--- config.mk ---
export PLATFORM = ihp-sg13g2
export DESIGN_NAME = trace_dispatcher
export DESIGN_NICKNAME = d
export VERILOG_FILES = /design/src/rtl/trace_dispatcher.sv
export SDC_FILE = /design/constraint.sdc
export NUM_CORES = 1
export LEC_CHECK = 0
export BUFFER_PORTS_ARGS = -buffer_cell sg13g2_buf_2
export CAP_MARGIN = 10
export CORE_ASPECT_RATIO = 1.2
export CORE_MARGIN = 35
export CORE_UTILIZATION = 49
export DETAILED_ROUTE_END_ITERATION = 8
export GPL_ROUTABILITY_DRIVEN = 0
export PLACE_DENSITY = 0.72
export SKIP_CTS_REPAIR_TIMING = 1
export SLEW_MARGIN = 0
export SYNTH_ARGS = -nofsm -noshare
export SYNTH_HDL_FRONTEND = slang
export SYNTH_SLANG_ARGS = --single-unit
--- constraint.sdc ---
create_clock -name clk -period 1.55 [get_ports clk]
set_input_delay 0.31 -clock clk [delete_from_list [all_inputs] [get_ports clk]]
set_output_delay 0.31 -clock clk [all_outputs]
set_load 0.05 [all_outputs]
--- src/rtl/trace_dispatcher.sv ---
// Pulls trace entries from the repository, issues each address downstream, and
// marks addresses done in the repository, oldest first, as operations complete.
module trace_dispatcher #(
  parameter int DATA_ADDR_WIDTH = 16,
  parameter int INFLIGHT_DEPTH  = 4,
  parameter int RETRY_GAP       = 8,
  parameter int TRACE_WIDTH     = 32
) (
  input  logic                       clk,
  input  logic                       rst_n,
  input  logic                       enable,
  output logic                       trace_req,
  input  logic [TRACE_WIDTH-1:0]     trace_in,
  input  logic                       entry_valid,
  input  logic                       processing_complete,
  output logic [DATA_ADDR_WIDTH-1:0] addr_done,
  output logic                       mark_done,
  input  logic                       marked,
  input  logic                       marked_valid,
  output logic                       op_valid,
  output logic [DATA_ADDR_WIDTH-1:0] op_addr,
  input  logic                       op_ready,
  input  logic                       op_done,
  output logic                       idle,
  output logic [15:0]                retired_count,
  output logic                       protocol_error,
  output logic [1:0]                 dbg_req_state,
  output logic                       dbg_mark_state
);

  localparam int PTR_W = $clog2(INFLIGHT_DEPTH);
  localparam int CNT_W = PTR_W + 1;
  localparam int GAP_W = $clog2(RETRY_GAP + 1);

  typedef enum logic [1:0] {S_IDLE, S_REQ, S_ISSUE, S_WAIT} req_state_t;
  typedef enum logic {M_IDLE, M_MARK} mark_state_t;

  // Handshakes: op_valid/op_addr hold until op_ready is sampled high; mark_done/
  // addr_done hold until marked_valid is sampled high; trace_req/entry_valid
  // capture on the edge where both are high.
  req_state_t                 state_q, state_d;
  mark_state_t                mstate_q, mstate_d;
  logic [GAP_W-1:0]           gap_q, gap_d;
  logic [DATA_ADDR_WIDTH-1:0] op_addr_q, op_addr_d;
  logic [DATA_ADDR_WIDTH-1:0] addr_done_q, addr_done_d;
  logic                       trace_req_q, trace_req_d;
  logic                       op_valid_q, op_valid_d;
  logic                       mark_done_q, mark_done_d;
  logic                       idle_q, idle_d;
  logic                       err_q, err_d;
  logic [15:0]                retired_q, retired_d;
  logic [DATA_ADDR_WIDTH-1:0] mem_q [INFLIGHT_DEPTH];
  logic [DATA_ADDR_WIDTH-1:0] mem_d [INFLIGHT_DEPTH];
  logic [PTR_W-1:0]           head_q, head_d, tail_q, tail_d;
  logic [CNT_W-1:0]           count_q, count_d, done_cnt_q, done_cnt_d;
  logic                       push, pop, done_inc, full;
  logic                       unused_trace;

  // Only the low DATA_ADDR_WIDTH bits of a trace entry (mem_addr) are consumed.
  assign unused_trace = ^trace_in;
  assign full         = (count_q == CNT_W'(INFLIGHT_DEPTH));

  always_comb begin
    state_d   = state_q;
    op_addr_d = op_addr_q;
    gap_d     = gap_q;
    push      = 1'b0;
    case (state_q)
      S_IDLE: if (enable && !full) state_d = S_REQ;
      S_REQ: begin
        if (entry_valid) begin
          op_addr_d = trace_in[DATA_ADDR_WIDTH-1:0];
          state_d   = S_ISSUE;
        end else if (processing_complete) begin
          gap_d   = GAP_W'(RETRY_GAP);
          state_d = S_WAIT;
        end
      end
      S_ISSUE: begin
        if (op_ready) begin
          push    = 1'b1;
          state_d = S_IDLE;
        end
      end
      S_WAIT: begin
        gap_d = gap_q - GAP_W'(1);
        if (gap_q <= GAP_W'(1)) state_d = S_IDLE;
      end
      default: state_d = S_IDLE;
    endcase
    trace_req_d = (state_d == S_REQ);
    op_valid_d  = (state_d == S_ISSUE);
  end

  always_comb begin
    mstate_d    = mstate_q;
    addr_done_d = addr_done_q;
    err_d       = err_q;
    pop         = 1'b0;
    done_inc    = 1'b0;
    mem_d       = mem_q;
    head_d      = head_q;
    tail_d      = tail_q;
    count_d     = count_q;
    done_cnt_d  = done_cnt_q;
    retired_d   = retired_q;
    case (mstate_q)
      M_IDLE: begin
        if (done_cnt_q != '0) begin
          mstate_d    = M_MARK;
          addr_done_d = mem_q[head_q];
        end
      end
      M_MARK: begin
        if (marked_valid) begin
          pop      = 1'b1;
          mstate_d = M_IDLE;
          if (!marked) err_d = 1'b1;
        end
      end
      default: mstate_d = M_IDLE;
    endcase
    // A completion with every outstanding entry already done has nothing to retire.
    if (op_done) begin
      if (done_cnt_q == count_q) err_d = 1'b1;
      else done_inc = 1'b1;
    end
    if (push) begin
      mem_d[tail_q] = op_addr_q;
      tail_d        = tail_q + PTR_W'(1);
    end
    if (pop) begin
      head_d    = head_q + PTR_W'(1);
      retired_d = retired_q + 16'd1;
    end
    case ({push, pop})
      2'b10:   count_d = count_q + CNT_W'(1);
      2'b01:   count_d = count_q - CNT_W'(1);
      default: count_d = count_q;
    endcase
    case ({done_inc, pop})
      2'b10:   done_cnt_d = done_cnt_q + CNT_W'(1);
      2'b01:   done_cnt_d = done_cnt_q - CNT_W'(1);
      default: done_cnt_d = done_cnt_q;
    endcase
    mark_done_d = (mstate_d == M_MARK);
  end

  assign idle_d = ((state_d == S_IDLE) || (state_d == S_WAIT)) &&
                  (count_d == '0) && (mstate_d == M_IDLE);

  always_ff @(posedge clk) begin
    if (!rst_n) begin
      state_q     <= S_IDLE;
      mstate_q    <= M_IDLE;
      gap_q       <= '0;
      op_addr_q   <= '0;
      addr_done_q <= '0;
      trace_req_q <= 1'b0;
      op_valid_q  <= 1'b0;
      mark_done_q <= 1'b0;
      idle_q      <= 1'b1;
      err_q       <= 1'b0;
      retired_q   <= '0;
      head_q      <= '0;
      tail_q      <= '0;
      count_q     <= '0;
      done_cnt_q  <= '0;
      for (int i = 0; i < INFLIGHT_DEPTH; i++) mem_q[i] <= '0;
    end else begin
      state_q     <= state_d;
      mstate_q    <= mstate_d;
      gap_q       <= gap_d;
      op_addr_q   <= op_addr_d;
      addr_done_q <= addr_done_d;
      trace_req_q <= trace_req_d;
      op_valid_q  <= op_valid_d;
      mark_done_q <= mark_done_d;
      idle_q      <= idle_d;
      err_q       <= err_d;
      retired_q   <= retired_d;
      head_q      <= head_d;
      tail_q      <= tail_d;
      count_q     <= count_d;
      done_cnt_q  <= done_cnt_d;
      mem_q       <= mem_d;
    end
  end

  assign trace_req      = trace_req_q;
  assign op_valid       = op_valid_q;
  assign op_addr        = op_addr_q;
  assign mark_done      = mark_done_q;
  assign addr_done      = addr_done_q;
  assign idle           = idle_q;
  assign retired_count  = retired_q;
  assign protocol_error = err_q;
  assign dbg_req_state  = state_q;
  assign dbg_mark_state = mstate_q;

endmodule

# After elaboration in Yosys (flattened, before gate mapping)
# Index checks and enable logic that the tools add are counted.
dict set report totals {
  output_inout_bits 56
  reg_bits 133
  inputBits 41
}
dict set report op_classes {
  mux 31
  n_reduce_logical 15
  n_bitwise 4
  n_addsub 8
  n_eq_ne 14
  order_cmp 4
}
# cell n
set op_table {}
lappend op_table {{bitwise mux 64 bit} 1}
lappend op_table {{two-way mux 16 bit} 3}
lappend op_table {{binary-select mux 16 bit (select 2 bit)} 1}
lappend op_table {{demux 16 bit (select 2 bit)} 1}
lappend op_table {{adder 16 x 1 -> 16 bit (second input constant)} 1}
lappend op_table {{two-way mux 1 bit} 13}
lappend op_table {{== test 2 bit (second input constant)} 6}
lappend op_table {{case mux 3 bit (2 select lines)} 2}
lappend op_table {{two-way mux 2 bit} 5}
lappend op_table {{== test 2 x 1 -> 1 bit (second input constant)} 4}
lappend op_table {{two-way mux 4 bit} 2}
lappend op_table {{case mux 2 bit (4 select lines)} 1}
lappend op_table {{case mux 4 bit (2 select lines)} 1}
lappend op_table {{adder 3 x 1 -> 3 bit (second input constant)} 2}
lappend op_table {{>= comparator 3 bit (second input constant)} 2}
lappend op_table {{inverter 2 -> 3 bit} 2}
lappend op_table {{subtractor 3 x 1 -> 3 bit (second input constant)} 2}
lappend op_table {{adder 2 x 1 -> 2 bit (second input constant)} 2}
lappend op_table {{less-or-equal comparator 4 x 1 -> 1 bit (second input constant)} 1}
lappend op_table {{logical AND 1 bit} 4}
lappend op_table {{zero test 2 bit} 2}
lappend op_table {{inequality test 2 bit (second input constant)} 2}
lappend op_table {{AND reduction 2 bit} 2}
lappend op_table {{nonzero test 2 bit} 2}
lappend op_table {{11 further kinds} 12}

# Longest topological paths before layout
# Gate-level depths: netlist of the first run.
dict set report logic_depth {
  ltp_word 9
  ltp_mapped 8
}

# Least setup slack after synthesis of the first run
# Ideal clock, no wire load.
dict set report synth_path {
  kind {register to register}
  from {register, netlist name mark_done}
  to {register retired_q[15], in the netlist retired_count[15]}
  n_path_buf 0
  setup_time_ps 118
  required_time_ps 1432
  setup_slack_ps 256
  path_stages_with_launch 6
  period_less_slack_ps 1294
  arrival_ps 1176
  path_cell_list {dfrbpq_1 > nand4_1 > nor3_2 > and3_1 > nand2_2 > mux2_1}
}
# item line
set synth_lines {}
lappend synth_lines {{to (signal assigned)} 181} ;# retired_q <= retired_d;
lappend synth_lines {{to (decl)} 51} ;# logic [15:0] retired_q, retired_d;

==> results.txt, run 1 <==
* Outcome: finished with violations
- The checks that failed: max-fanout violations.
* Initial DRC Count: about 210
* Crit path required time: about 1.8 ns
- The H-tree was split into 5 levels.
- Before antenna repair, the detailed router went through 4 iterations.
- The clock passes through at most 3 buffers.
- Total congestion overflow after global routing: 0
* Final number of setup-violating endpoints: 0
* Critical setup path kind: reg -> reg
- The detailed router put a total of around 12000 µm of wire on Metal2.
- Post-route setup TNS: 0 ns
- The initial antenna violation count is 0.
* Count of non-filler cells in the finished layout: between 900 and 1k
* Net total in the final layout: between 900 and 1k
* Ys Warns: 1
- The routed design uses 700 µm of Metal4 wire.
* Critical register-to-register path startpoint: mark_done
- Maximum number of pins on one net before global-route repair: 17
- Number of instances in the synthesized netlist: 653
- Top flip-flop cell by instance count after synthesis: sg13g2_dfrbpq_1
- In this run the core area contains between 40 and 50 standard-cell rows.
* Metal3 WL post-DR: between 9000 and 10000 µm
- CTS Sinks: around 130
- The critical path starts at mark_done.
- The floorplan step set the die width to around 210 µm.
- Portion of the post-synthesis area used by sequential elements: a little under three fifths
- The min-delay analysis places its worst path in the category in -> reg.
* WP data arrival: approximately 1.5 ns
- The netlist uses 32 different library cells.
- Reported max-cap violation count: 0
- In the global route stage, overall resource usage came out at about 5.9%.
- Headroom to the max-slew limit came out at approximately 87%.
- Kind of start point of the critical path: flip-flop
- The first global-routing pass estimated about 35000 µm of wire.
- Along the worst path, the maximum fanout reaches 7.
- Power spread over the standard cell area amounts to between 700 and 800 mW/mm².
* Routed wire per std cell: 23.8 µm
* Mean Syn Cell Area: between 15 and 20 µm²
- Clock buffer count from CTS: 49
* Number of hold-slack violations in the final timing report: 0
- Min Tclk post-route: 1.26 ns
- Clock insertion delay at the later pin of the skew report: around 0.36 ns
- The synthesized design contains 133 register bits.
- Ratio of routed vias to standard cells: ~5.4
* Number of antenna repair diodes: 0
- For this design the static power due to leakage is 616 nW.
- In the routed design, unresolved DRC markers number 0.
- Setup repair after global routing left no endpoint under its margin.
* DP HPWL: ~17000 µm
- Once detail routing completed, the nets flagged for antenna violations numbered 0.
- Leaving out fill and tap cells, the most frequent cells in the layout are sg13g2_dfrbpq_1, sg13g2_tiehi, sg13g2_nand2_1.
- The detailed router used layers up to and including Metal5.
- The detailed router placed roughly 5.1k vias in this run.
* Area of the core: ~0.023 mm²
- Flop-to-flop setup slack: approximately 0.29 ns
* CP endpoint kind: flip-flop
* Fraction of layout cells with a size suffix above 1: roughly 16%
- Clock tree synthesis selected as its root buffer the cell sg13g2_buf_8.
- Max-slew violation count: 0
- Pins over their fanout limit: 1
- Measured along the y axis, the die boundary spans ~240 µm.
- For this floorplan the total number of well-tap instances is 0.
* Total Die Area: around 0.051 mm²
- The startpoint identified for the worst hold timing path is trace_in[14].
* Clk slew on worst S/H paths: roughly 0.03 ns
- Clock tree from TritonCTS: built
- Across the routed clock network, the largest skew measured is ~0.01 ns.
* Slew @ Worst Pin: 0.326 ns
- For this configuration, the core starts out at a cell density of about half.
* Post-detailed-routing wire length: 22300 µm
- Timing would allow up to a little under 800 MHz.
- Cells after DPL: ~880
- For this design the top-level I/O count stands at 97.
- The number of global-route vias before repair is about 5.3k.
* Worst VDD drop: approximately 9400 µV
- Buffers on Ports: 80
- Relative area change from synthesis to final layout: 27.8%
* Final worst path period share: between 80 and 90%
- In this run the cell area of the synthesized design comes to roughly 0.012 mm².
## layout make-up
| class | instances | area, µm² |
|---|---|---|
| Fill cell | 1172 | 8470 |
| Timing Repair Buffer | 150 | 1310 |
| Multi-Input combinational cell | 455 | 4610 |
| Tie cell | 133 | 965 |
| Inverter | 13 | 70.8 |
| Clock buffer | 49 | 1500 |
| Clock inverter | 5 | 27.2 |
| Sequential cell | 133 | 6520 |
## routing by layer
metal / track usage (%) / vias up
Metal5: 0 / -
Metal4: 0.0508 / 2
Metal3: 8.98 / 99
Metal2: 15.3 / 2260
Metal1: - / 2728
## cells by family after synthesis
| logic type | share of synthesized area (%) |
|---|---|
| compound gates | 9.31 |
| xor+xnor | 3.34 |
| buf+inv | 5.12 |
| flops | 55.5 |
| mux | 5.82 |
| other cells | 0.0619 |
| simple gates | 20.8 |
## registers in the layout, indices dropped and copies added (netlist names)
signal          flops
retired_count      16
addr_done          16
dbg_req_state       2
done_cnt_q          3
op_addr            16
gap_q               4
mem_q              64
tail_q              2
protocol_error      1
count_q             3
head_q              2
mark_done           1
idle                1
op_valid            1
trace_req           1
## worst paths after layout
check / end / depth (start not counted)
worst max-delay path: retired_count[15] / 5
worst min-delay path: op_addr[14] / 3
worst max register to register: retired_count[15] / 5
worst min register to register: addr_done[6] / 2
## power by group
group	total (mW)	switching (mW)	internal [mW]
sequential	4.98	0.124	4.86
clock	4.30	1.23	3.06
combinational	1.28	0.660	0.620
total	10.6	2.02	8.54
## through the flow
stage / power, mW / worst slack, ns / hold WS [ns] / cell area [µm²] / util (%)
after floorplan: 6.03 / 0.256 / 0.282 / 12700 / -
after global placement: 6.27 / 0.180 / 0.288 / 13500 / 57.4
after detailed placement: 6.30 / 0.132 / 0.296 / 13500 / 57.4
after CTS: 10.6 / 0.285 / 0.100 / 15000 / 63.9
after global routing: 10.9 / 0.160 / 0.0895 / 15000 / 63.9
final: 10.6 / 0.292 / 0.122 / 15000 / 63.9
## synthesized netlist by cell type, drive strengths merged, types with 2 or more instances
| cell type | number | area (µm²) |
|---|---|---|
| dfrbpq | 133 | 6520 |
| nand2 | 108 | 787 |
| a21oi | 105 | 953 |
| nand2b | 97 | 880 |
| buf | 51 | 530 |
| nor2 | 41 | 298 |
| xnor2 | 18 | 261 |
| mux4 | 16 | 610 |
| inv | 13 | 70.8 |
| and2 | 10 | 90.7 |
| nor3 | 9 | 103 |
| xor2 | 9 | 131 |
| and3 | 7 | 88.9 |
| o21ai | 6 | 54.4 |
| a22oi | 4 | 43.4 |
| mux2 | 4 | 72.6 |
| nand3 | 4 | 36.3 |
| nand4 | 4 | 43.5 |
| nor2b | 3 | 27.2 |
| a221oi | 2 | 29.0 |
| and4 | 2 | 29.0 |
| nor4 | 2 | 21.8 |
## worst max-delay path: stages (launching register included)
cell	delay, ns
sg13g2_dfrbpq_1	0.26
sg13g2_nand4_1	0.28
sg13g2_nor3_2	0.20
sg13g2_and3_1	0.19
sg13g2_nand2_2	0.07
sg13g2_mux2_1	0.14
Power figures use the tool's default switching activity.
==> run 2: changes to the inputs <==
--- a/config.mk
+++ b/config.mk
@@ -5,6 +5,7 @@
 export SDC_FILE = /design/constraint.sdc
 export NUM_CORES = 1
 export LEC_CHECK = 0
+export ABC_AREA = 1
 export BUFFER_PORTS_ARGS = -buffer_cell sg13g2_buf_2
 export CAP_MARGIN = 10
 export CORE_ASPECT_RATIO = 1.2
@@ -12,7 +13,7 @@
 export CORE_UTILIZATION = 49
 export DETAILED_ROUTE_END_ITERATION = 8
 export GPL_ROUTABILITY_DRIVEN = 0
-export PLACE_DENSITY = 0.72
+export PLACE_DENSITY = 0.75
 export SKIP_CTS_REPAIR_TIMING = 1
 export SLEW_MARGIN = 0
 export SYNTH_ARGS = -nofsm -noshare
==> constraint.sdc (replaced) <==
create_clock -name clk -period 1.09 [get_ports clk]
set_input_delay 0.218 -clock clk [delete_from_list [all_inputs] [get_ports clk]]
set_output_delay 0.218 -clock clk [all_outputs]
set_load 0.05 [all_outputs]
==> run 2 against run 1 <==
  * The run ends with max-fanout violations, negative setup slack unresolved
  * Non-clock buffer count grew 76
  * First-iteration DRC count up 26%
  * Highest routed layer is now Metal4
  * Global-route usage grew 0.50 points
  * Combinational power increased by 130%
  * Synthesized cell count grew 10%
  * Design area rose by 9.2%
  * Largest power group unchanged
  * Setup slack got worse by 0.50 ns
==> results.txt, run 2 <==
- The initial utilization of the core area, before any placement, comes to between 50% and 60%.
- Number of antenna repair diodes: 0
- Entering global routing, the biggest net connects 17 pins.
* Worst VDD drop: around 28000 µV
* Maximum buffer depth of the clock tree: 3
- The worst hold path terminates at op_addr[8].
- mem_q holds more flip-flops than any other register.
* Count of non-filler cells in the finished layout: about 1.1k
- Worst slew margin relative to its limit: just over 90%
* Cells after DPL: around 1.0k
- Maximum operating frequency: ~770 MHz
- Min Tclk post-route: between 1 and 1.5 ns
- Fraction of synthesized cell area taken by the top area cell type: between 50 and 60%
* Pins over their fanout limit: 1
- Top flip-flop cell by instance count after synthesis: sg13g2_dfrbpq_1
- Flop-to-flop setup slack: -0.20 ns
- In the post-synthesis netlist, the cell with the most instances is sg13g2_a21oi_1.
* P_int: ~13 mW
* Total Die Area: between 0.04 and 0.05 mm²
* Total net switching power: roughly 3.8 mW
* Clk slew on worst S/H paths: roughly 0.03 ns
- Util after Layout: 72.9%
- Residual antenna-violating net count after detailed routing: 0
- #FFs+latches synth: around 130
- Measured against the total synthesized area, the mux share comes to less than 1%.
* Final Power: 16.6 mW
- First-pass GRT wire length: ~36000 µm
- Total congestion overflow after global routing: 0
- Synth area leader: sg13g2_dfrbpq_1
- Most common cell after layout, fill and taps aside: sg13g2_a21oi_1
- I/O pin count: 97
- From synthesis to final layout, the design area changed by 45.0%.
- Post-route clock skew: 0.0132 ns
- # H-tree levels: 5
- Number of instances in the synthesized netlist: 720
* Most frequent cells after synthesis: sg13g2_a21oi_1, sg13g2_dfrbpq_1, sg13g2_inv_1
- In this run the cell area of the synthesized design comes to approximately 0.011 mm².
- Port buffering added 80 buffers.
- Routed wire per std cell: about 23 µm
- Total global routing track utilization: roughly 6.4%
- Final Instance Area: 0.0164 mm²
* Share of power burned in the clock network: 36.9%
- Setup repair after global routing could not meet its margin everywhere.
* Fraction of synthesized cell area in xor and xnor cells: less than 1%
- The routed design uses between 900 and 1000 µm of Metal4 wire.
* Number of tapcells: 0
- At the worst endpoint, the required time is approximately 1.3 ns.
- The tool flagged a number of max-cap violations equal to 0.
* Root Buffer Master: sg13g2_buf_8
- Traced cell by cell, the critical path runs through nand2_2 > nor2_2 > nand4_1 > nor3_2 > nand4_1 > buf_2 > nor3_2 > nand3_1 > nand2b_1 > nor2b_2.
- Std cell rows: 43
* Worst hold path startpoint: trace_in[8]
- Mean Syn Cell Area: approximately 16 µm²
- Most frequent cells in the layout: sg13g2_a21oi_1, sg13g2_tiehi, sg13g2_dfrbpq_1
- Number of flip-flops under the largest register name: 64
- For this block, the routed nets add up to between 20000 and 30000 µm of wire.
- Setup violations remaining at the end of the flow were counted as 57.
- The startpoint identified for the worst register-to-register timing path is mark_done.
- Critical path's slowest cell: sg13g2_dfrbpq_2
- The flow ran to the end, but the final reports show violations.
- Summed over all failing endpoints, the final setup total negative slack is -3.65 ns.
- For the worst flop-to-flop path, the logic depth is 10.
* Height of the die: between 200 and 250 µm
- Via count of the first global-routing pass: roughly 5.6k
- Topmost layer with routed signal wires: Metal4
- After detailed routing, the Metal3 layer carries about 11000 µm of wire.
- Ratio of routed vias to standard cells: 5.42
- STA puts the critical path data arrival time at approximately 1.5 ns.
- Fill cells: between 900 and 1k
* Total placed instance area: approximately 0.014 mm²
* Largest family of logic cells by synthesized area: compound AO/OA/AOI/OAI gates
* Final worst path period share: 119%
- Summing the areas of all and, or, nand and nor instances in the mapped netlist gives between 10% and 20% of the synthesized area.
- The sequential cells in the finished layout cover a total of approximately 0.0065 mm².
- Fraction of layout cells with a size suffix above 1: 21.9%
* Kind of start point of the critical path: flip-flop
* Final WS setup: -0.205 ns
- For the pin with the worst max-slew slack, the measured transition is about 0.19 ns.
- First-pass detailed-route iteration total: 5
- Net switching fraction of the power: a little under a quarter
- Clock tree from TritonCTS: built
- Clock tree synthesis inserted a total of ~50 buffers.
* Initial DRC Count: 268
- Detailed routing inserted a total of between 5k and 6k vias.
- Detailed placement ended at an HPWL of ~18000 µm.
- Critical setup path kind: reg -> reg
- Clock latency on the worst-skew pair, taken at its later pin, is 0.37 ns.
- Post-placement setup slack: -0.264 ns
- Number of hold-slack violations in the final timing report: 0
* CP endpoint kind: flip-flop
* Area of the core: 0.0225 mm²
* Residual DRC: 0
* Minimum hold slack: ~0.023 ns
- RR Endpoint: retired_count[15]
* Part of the power in registers: 45.6%
- In this design, the stage delay of the slowest critical-path cell is 0.18 ns.
* CP Max Fanout: 3
- Max-slew violation count: 0
- Of the total power, combinational logic draws 17.5%.
- Number of antenna violations at the first check in global routing: 0
- Of the synthesized area, sequential elements account for 57.7%.
- Power Dens Cells: 1010 mW/mm²
- In this run, distinct cell masters in the synthesized netlist total 22.
- The final layout contains around 1.1k nets.
- In the final layout, the multi-input gates occupy between 0.003 and 0.004 mm².
- Violations in the final reports: max-fanout violations, negative setup slack
- CTS Sinks: 133
- The tightest min-delay check is of the in -> reg type.
- Leakage power: between 500 and 600 nW
- Fraction of the mapped netlist area in compound gates: around 22%
* Most area-consuming cells after synthesis: sg13g2_dfrbpq_1, sg13g2_a21oi_1, sg13g2_o21ai_1
* Ys Warns: 1
- Wire length the detailed router placed on Metal2: 13900 µm
- Overall die width: between 200 and 250 µm
* Depth of the worst hold-timing path: 3
## run 2: changes by cell type after synthesis, sizes merged, moves of 16 or more
cell,previous run,this run
mux4,16,0
o21ai,6,109
nand2,108,61
inv,13,118
a21oi,105,143
nand2b,97,3
## run 2: kinds of logic after synthesis
logic type,after synthesis
AOI/OAI and AO/OA,271
xor gates and xnor gates,7
muxes,2
buffers and inverters,167
DFF,133
and+or+nand+nor,139
other,1
## run 2: cell type report
cell class	count	share of cell area [%]
multi-input combinational	419	23.7
clock inverter	5	0.166
tie	133	5.90
sequential	133	39.9
timing repair buffer	226	17.1
clock buffer	49	9.19
inverter	118	4.02
## run 2: worst max-delay path: cells and delay by family (launching register included)
kind	cells	cell delay (ns)
buffers and inverters	1	0.11
DFF	1	0.18
and+or+nand+nor	9	0.88
## run 2: power by group through the flow
| stage | Combinational [mW] | Sequential [mW] | Clock (mW) |
|---|---|---|---|
| after floorplan | 1.09 | 8.17 | 0 |
| after global placement | 2.60 | 7.58 | 0 |
| after detailed placement | 2.64 | 7.59 | 0 |
| after CTS | 2.66 | 7.54 | 6.16 |
| after global routing | 3.18 | 7.60 | 6.41 |
| final | 2.90 | 7.55 | 6.12 |
## run 2: routing by layer
metal	global-route usage [%]	vias to the layer above
Metal1	-	3090
Metal2	16.0	2600
Metal3	10.2	179
Metal4	0.0979	0
Metal5	0	-
## run 2: worst max path at each step
| stage | startpoint | endpoint | slack, ns | depth (start not counted) |
|---|---|---|---|---|
| after detailed placement | marked_valid | retired_count[15] | -0.26 | 11 |
| after global placement | marked_valid | retired_count[15] | -0.25 | 11 |
| after CTS | mark_done | retired_count[15] | -0.17 | 10 |
| after global routing | mark_done | retired_count[15] | -0.33 | 10 |
| final | mark_done | retired_count[15] | -0.20 | 10 |
| after floorplan | mark_done | retired_count[15] | -0.40 | 9 |
==> run 3: changes to the inputs <==
--- a/config.mk
+++ b/config.mk
@@ -8,7 +8,6 @@
 export ABC_AREA = 1
 export BUFFER_PORTS_ARGS = -buffer_cell sg13g2_buf_2
 export CAP_MARGIN = 10
-export CORE_ASPECT_RATIO = 1.2
 export CORE_MARGIN = 35
 export CORE_UTILIZATION = 49
 export DETAILED_ROUTE_END_ITERATION = 8
==> run 3 against run 2 <==
  * The flow still finishes with violations (max-fanout violations, negative setup slack)
  * Critical path depth is the same
  * Total power shrank 0.30%
  * Maximum frequency shrank 2.2%
  * Critical path type unchanged
==> results.txt, run 3 (synthesis gave the netlist of run 2 again) <==
* Overall die width: between 200 and 250 µm
- Internal power comes to about 13 mW.
* Net total in the final layout: around 1.1k
- Total Die Area: 0.0492 mm²
- The initial antenna violation count is 0.
* Final number of setup-violating endpoints: 8
- The analysis attributes to net switching a power of 3.79 mW.
* Combinational share of power: 17.1%
* Via Count: 5615
- STA classifies the critical path startpoint as a flip-flop.
- Summing all non-filler instances in the final layout gives an area of ~0.016 mm².
* Height of the die: around 220 µm
- Number of antenna repair diodes: 0
* Maximum operating frequency: 755 MHz
- Clock buffer count from CTS: slightly below 50
* Number of flip-flops under the largest register name: 64
* Outcome: finished with violations
- Ranked by flip-flop count, first place goes to mem_q.
* I/O pin count: 97
- After detailed routing, the number of remaining DRC violations is 0.
- Maximum buffer depth of the clock tree: 3
- Across the VDD grid, the largest voltage drop is about 8300 µV.
- Post-route clock skew: between 0.006 and 0.007 ns
- The worst setup path is captured at a flip-flop.
- Post-detailed-routing wire length: approximately 24000 µm
- Min Tclk post-route: approximately 1.3 ns
- Net switching fraction of the power: 23.0%
- Total global routing track utilization: 6.43%
* Clock insertion delay at the later pin of the skew report: approximately 0.37 ns
* Pins over their fanout limit: 1
- The cell sitting at the root of the clock tree is a sg13g2_buf_8.
- Counting the fill cells in the layout gives between 1k and 1.5k.
* Routed wire per std cell: about 22 µm
- Reported max-cap violation count: 0
* Slew @ Worst Pin: roughly 0.20 ns
- Final Power: around 17 mW
- WP data arrival: 1.57 ns
- Hold is met by approximately 0.017 ns.
* Most frequent cells in the layout: sg13g2_a21oi_1, sg13g2_tiehi, sg13g2_dfrbpq_1
- Data on the critical path is required at its endpoint by between 1 and 1.5 ns.
* Violations in the final reports: max-fanout violations, negative setup slack
* Std cell rows: 39
* Number of hold-slack violations in the final timing report: 0
- Maximum number of pins on one net before global-route repair: 17
- Summing all placed instances gives a cell area of 0.0138 mm².
- Summed over all layers, the global routing overflow is 0.
- The share of total power dissipated in the clock network is between 30% and 40%.
* Final WS setup: -0.234 ns
- In this run the worst path has a maximum fanout of 3.
- Ratio of routed vias to standard cells: roughly 5.2
- Residual antenna-violating net count after detailed routing: 0
- The max-slew violation total from the final report came to 0.
- The H-tree generated during clock tree synthesis spans 5 levels.
* First-pass GRT wire length: around 37000 µm
- Leakage power: between 500 and 600 nW
- In this run the tightest slew margin relative to its limit is 92.0%.
- Power Dens Cells: between 1000 and 1500 mW/mm²
- Buffers on Ports: 80
- TritonCTS built the clock tree.
- The flow inserted 0 tap cells.
- The first detailed-routing pass ran for 4 iterations.
- In this run, flip-flops and latches consume a little under half of the power.
- Most common cell after layout, fill and taps aside: sg13g2_a21oi_1
- Final worst path period share: 121%
- Clk slew on worst S/H paths: 0.03 ns
* CTS Sinks: approximately 130
- The core region is around 0.022 mm².
- Cells with a size suffix above 1 make up between 10% and 20% of the layout.
- Critical setup path kind: reg -> reg
- Via count of the first global-routing pass: about 5.7k
- From synthesis to final layout, the design area changed by 38.8%.
- Once the floorplan was initialized, standard cells occupied between 50% and 60% of the core.
- Unrepaired setup endpoints after global routing: yes
- Initial DRC Count: around 280
- The wire-length estimate of the detail-placed layout is between 15000 and 20000 µm.
- Path class of the lowest-slack min-delay path: in -> reg
-- run 3: changes by cell type in the layout (fill, tap and decap cells not counted), moves of 6 or more --
cell,previous run,this run
sg13g2_buf_16,25,16
sg13g2_buf_4,12,23
sg13g2_buf_8,65,51
sg13g2_nand2_1,51,57
sg13g2_nand2_2,10,4
-- run 3: cell type report --
type,count,area (µm²),area share (%)
Tie cell,133,965,6.16
Timing Repair Buffer,212,2180,13.9
Multi-Input combinational cell,419,3800,24.2
Inverter,118,657,4.19
Clock buffer,50,1510,9.65
Sequential cell,133,6540,41.7
Clock inverter,5,27.2,0.174
-- run 3: metal layers --
| metal | GRT usage [%] | routed length, µm | vias up |
|---|---|---|---|
| Metal1 | - | - | 3052 |
| Metal2 | 15.0 | 12300 | 2461 |
| Metal3 | 11.1 | 11100 | 98 |
| Metal4 | 0 | 423 | 4 |
| Metal5 | 0 | 28 | - |
-- run 3: per-stage QoR --
stage	worst slack, ns	TNS [ns]	util (%)	instances
4_1_cts	-0.275	-1.48	68.5	1053
2_1_floorplan	-0.399	-2.13	-	852
3_3_place_gp	-0.257	-1.71	61.6	998
5_1_grt	-0.310	-3.27	70.1	1070
6_report	-0.234	-1.24	70.1	1070
3_5_place_dp	-0.319	-2.39	61.6	998
-- run 3: path summary, 6_finish.rpt --
path | from | to | slack, ns | cells past startpoint
worst max register to register | mark_done | retired_count[15] | -0.23 | 10
worst min register to register | mem_q[26] | mem_q[26] | 0.29 | 2
worst max-delay path | mark_done | retired_count[15] | -0.23 | 10
worst min-delay path | trace_in[11] | op_addr[11] | 0.02 | 3
-- run 3: power groups by stage --
| stage | Sequential, mW | Clock (mW) | Combinational (mW) |
|---|---|---|---|
| after global routing | 7.60 | 6.44 | 3.11 |
| final | 7.55 | 6.15 | 2.82 |
| after floorplan | 8.17 | 0 | 1.09 |
| after CTS | 7.55 | 6.19 | 2.72 |
| after detailed placement | 7.60 | 0 | 2.69 |
| after global placement | 7.59 | 0 | 2.64 |
-- run 3: critical path, stage by stage, from the launching register on --
cell and delay (ns):
sg13g2_dfrbpq_2 0.19, sg13g2_nand2_2 0.06, sg13g2_nor2_2 0.07, sg13g2_nand4_1 0.15, sg13g2_nor3_2 0.11, sg13g2_nand4_1 0.13, sg13g2_buf_1 0.11, sg13g2_nor3_2 0.10
sg13g2_nand3_1 0.12, sg13g2_nand2b_1 0.07, sg13g2_nor2b_2 0.10
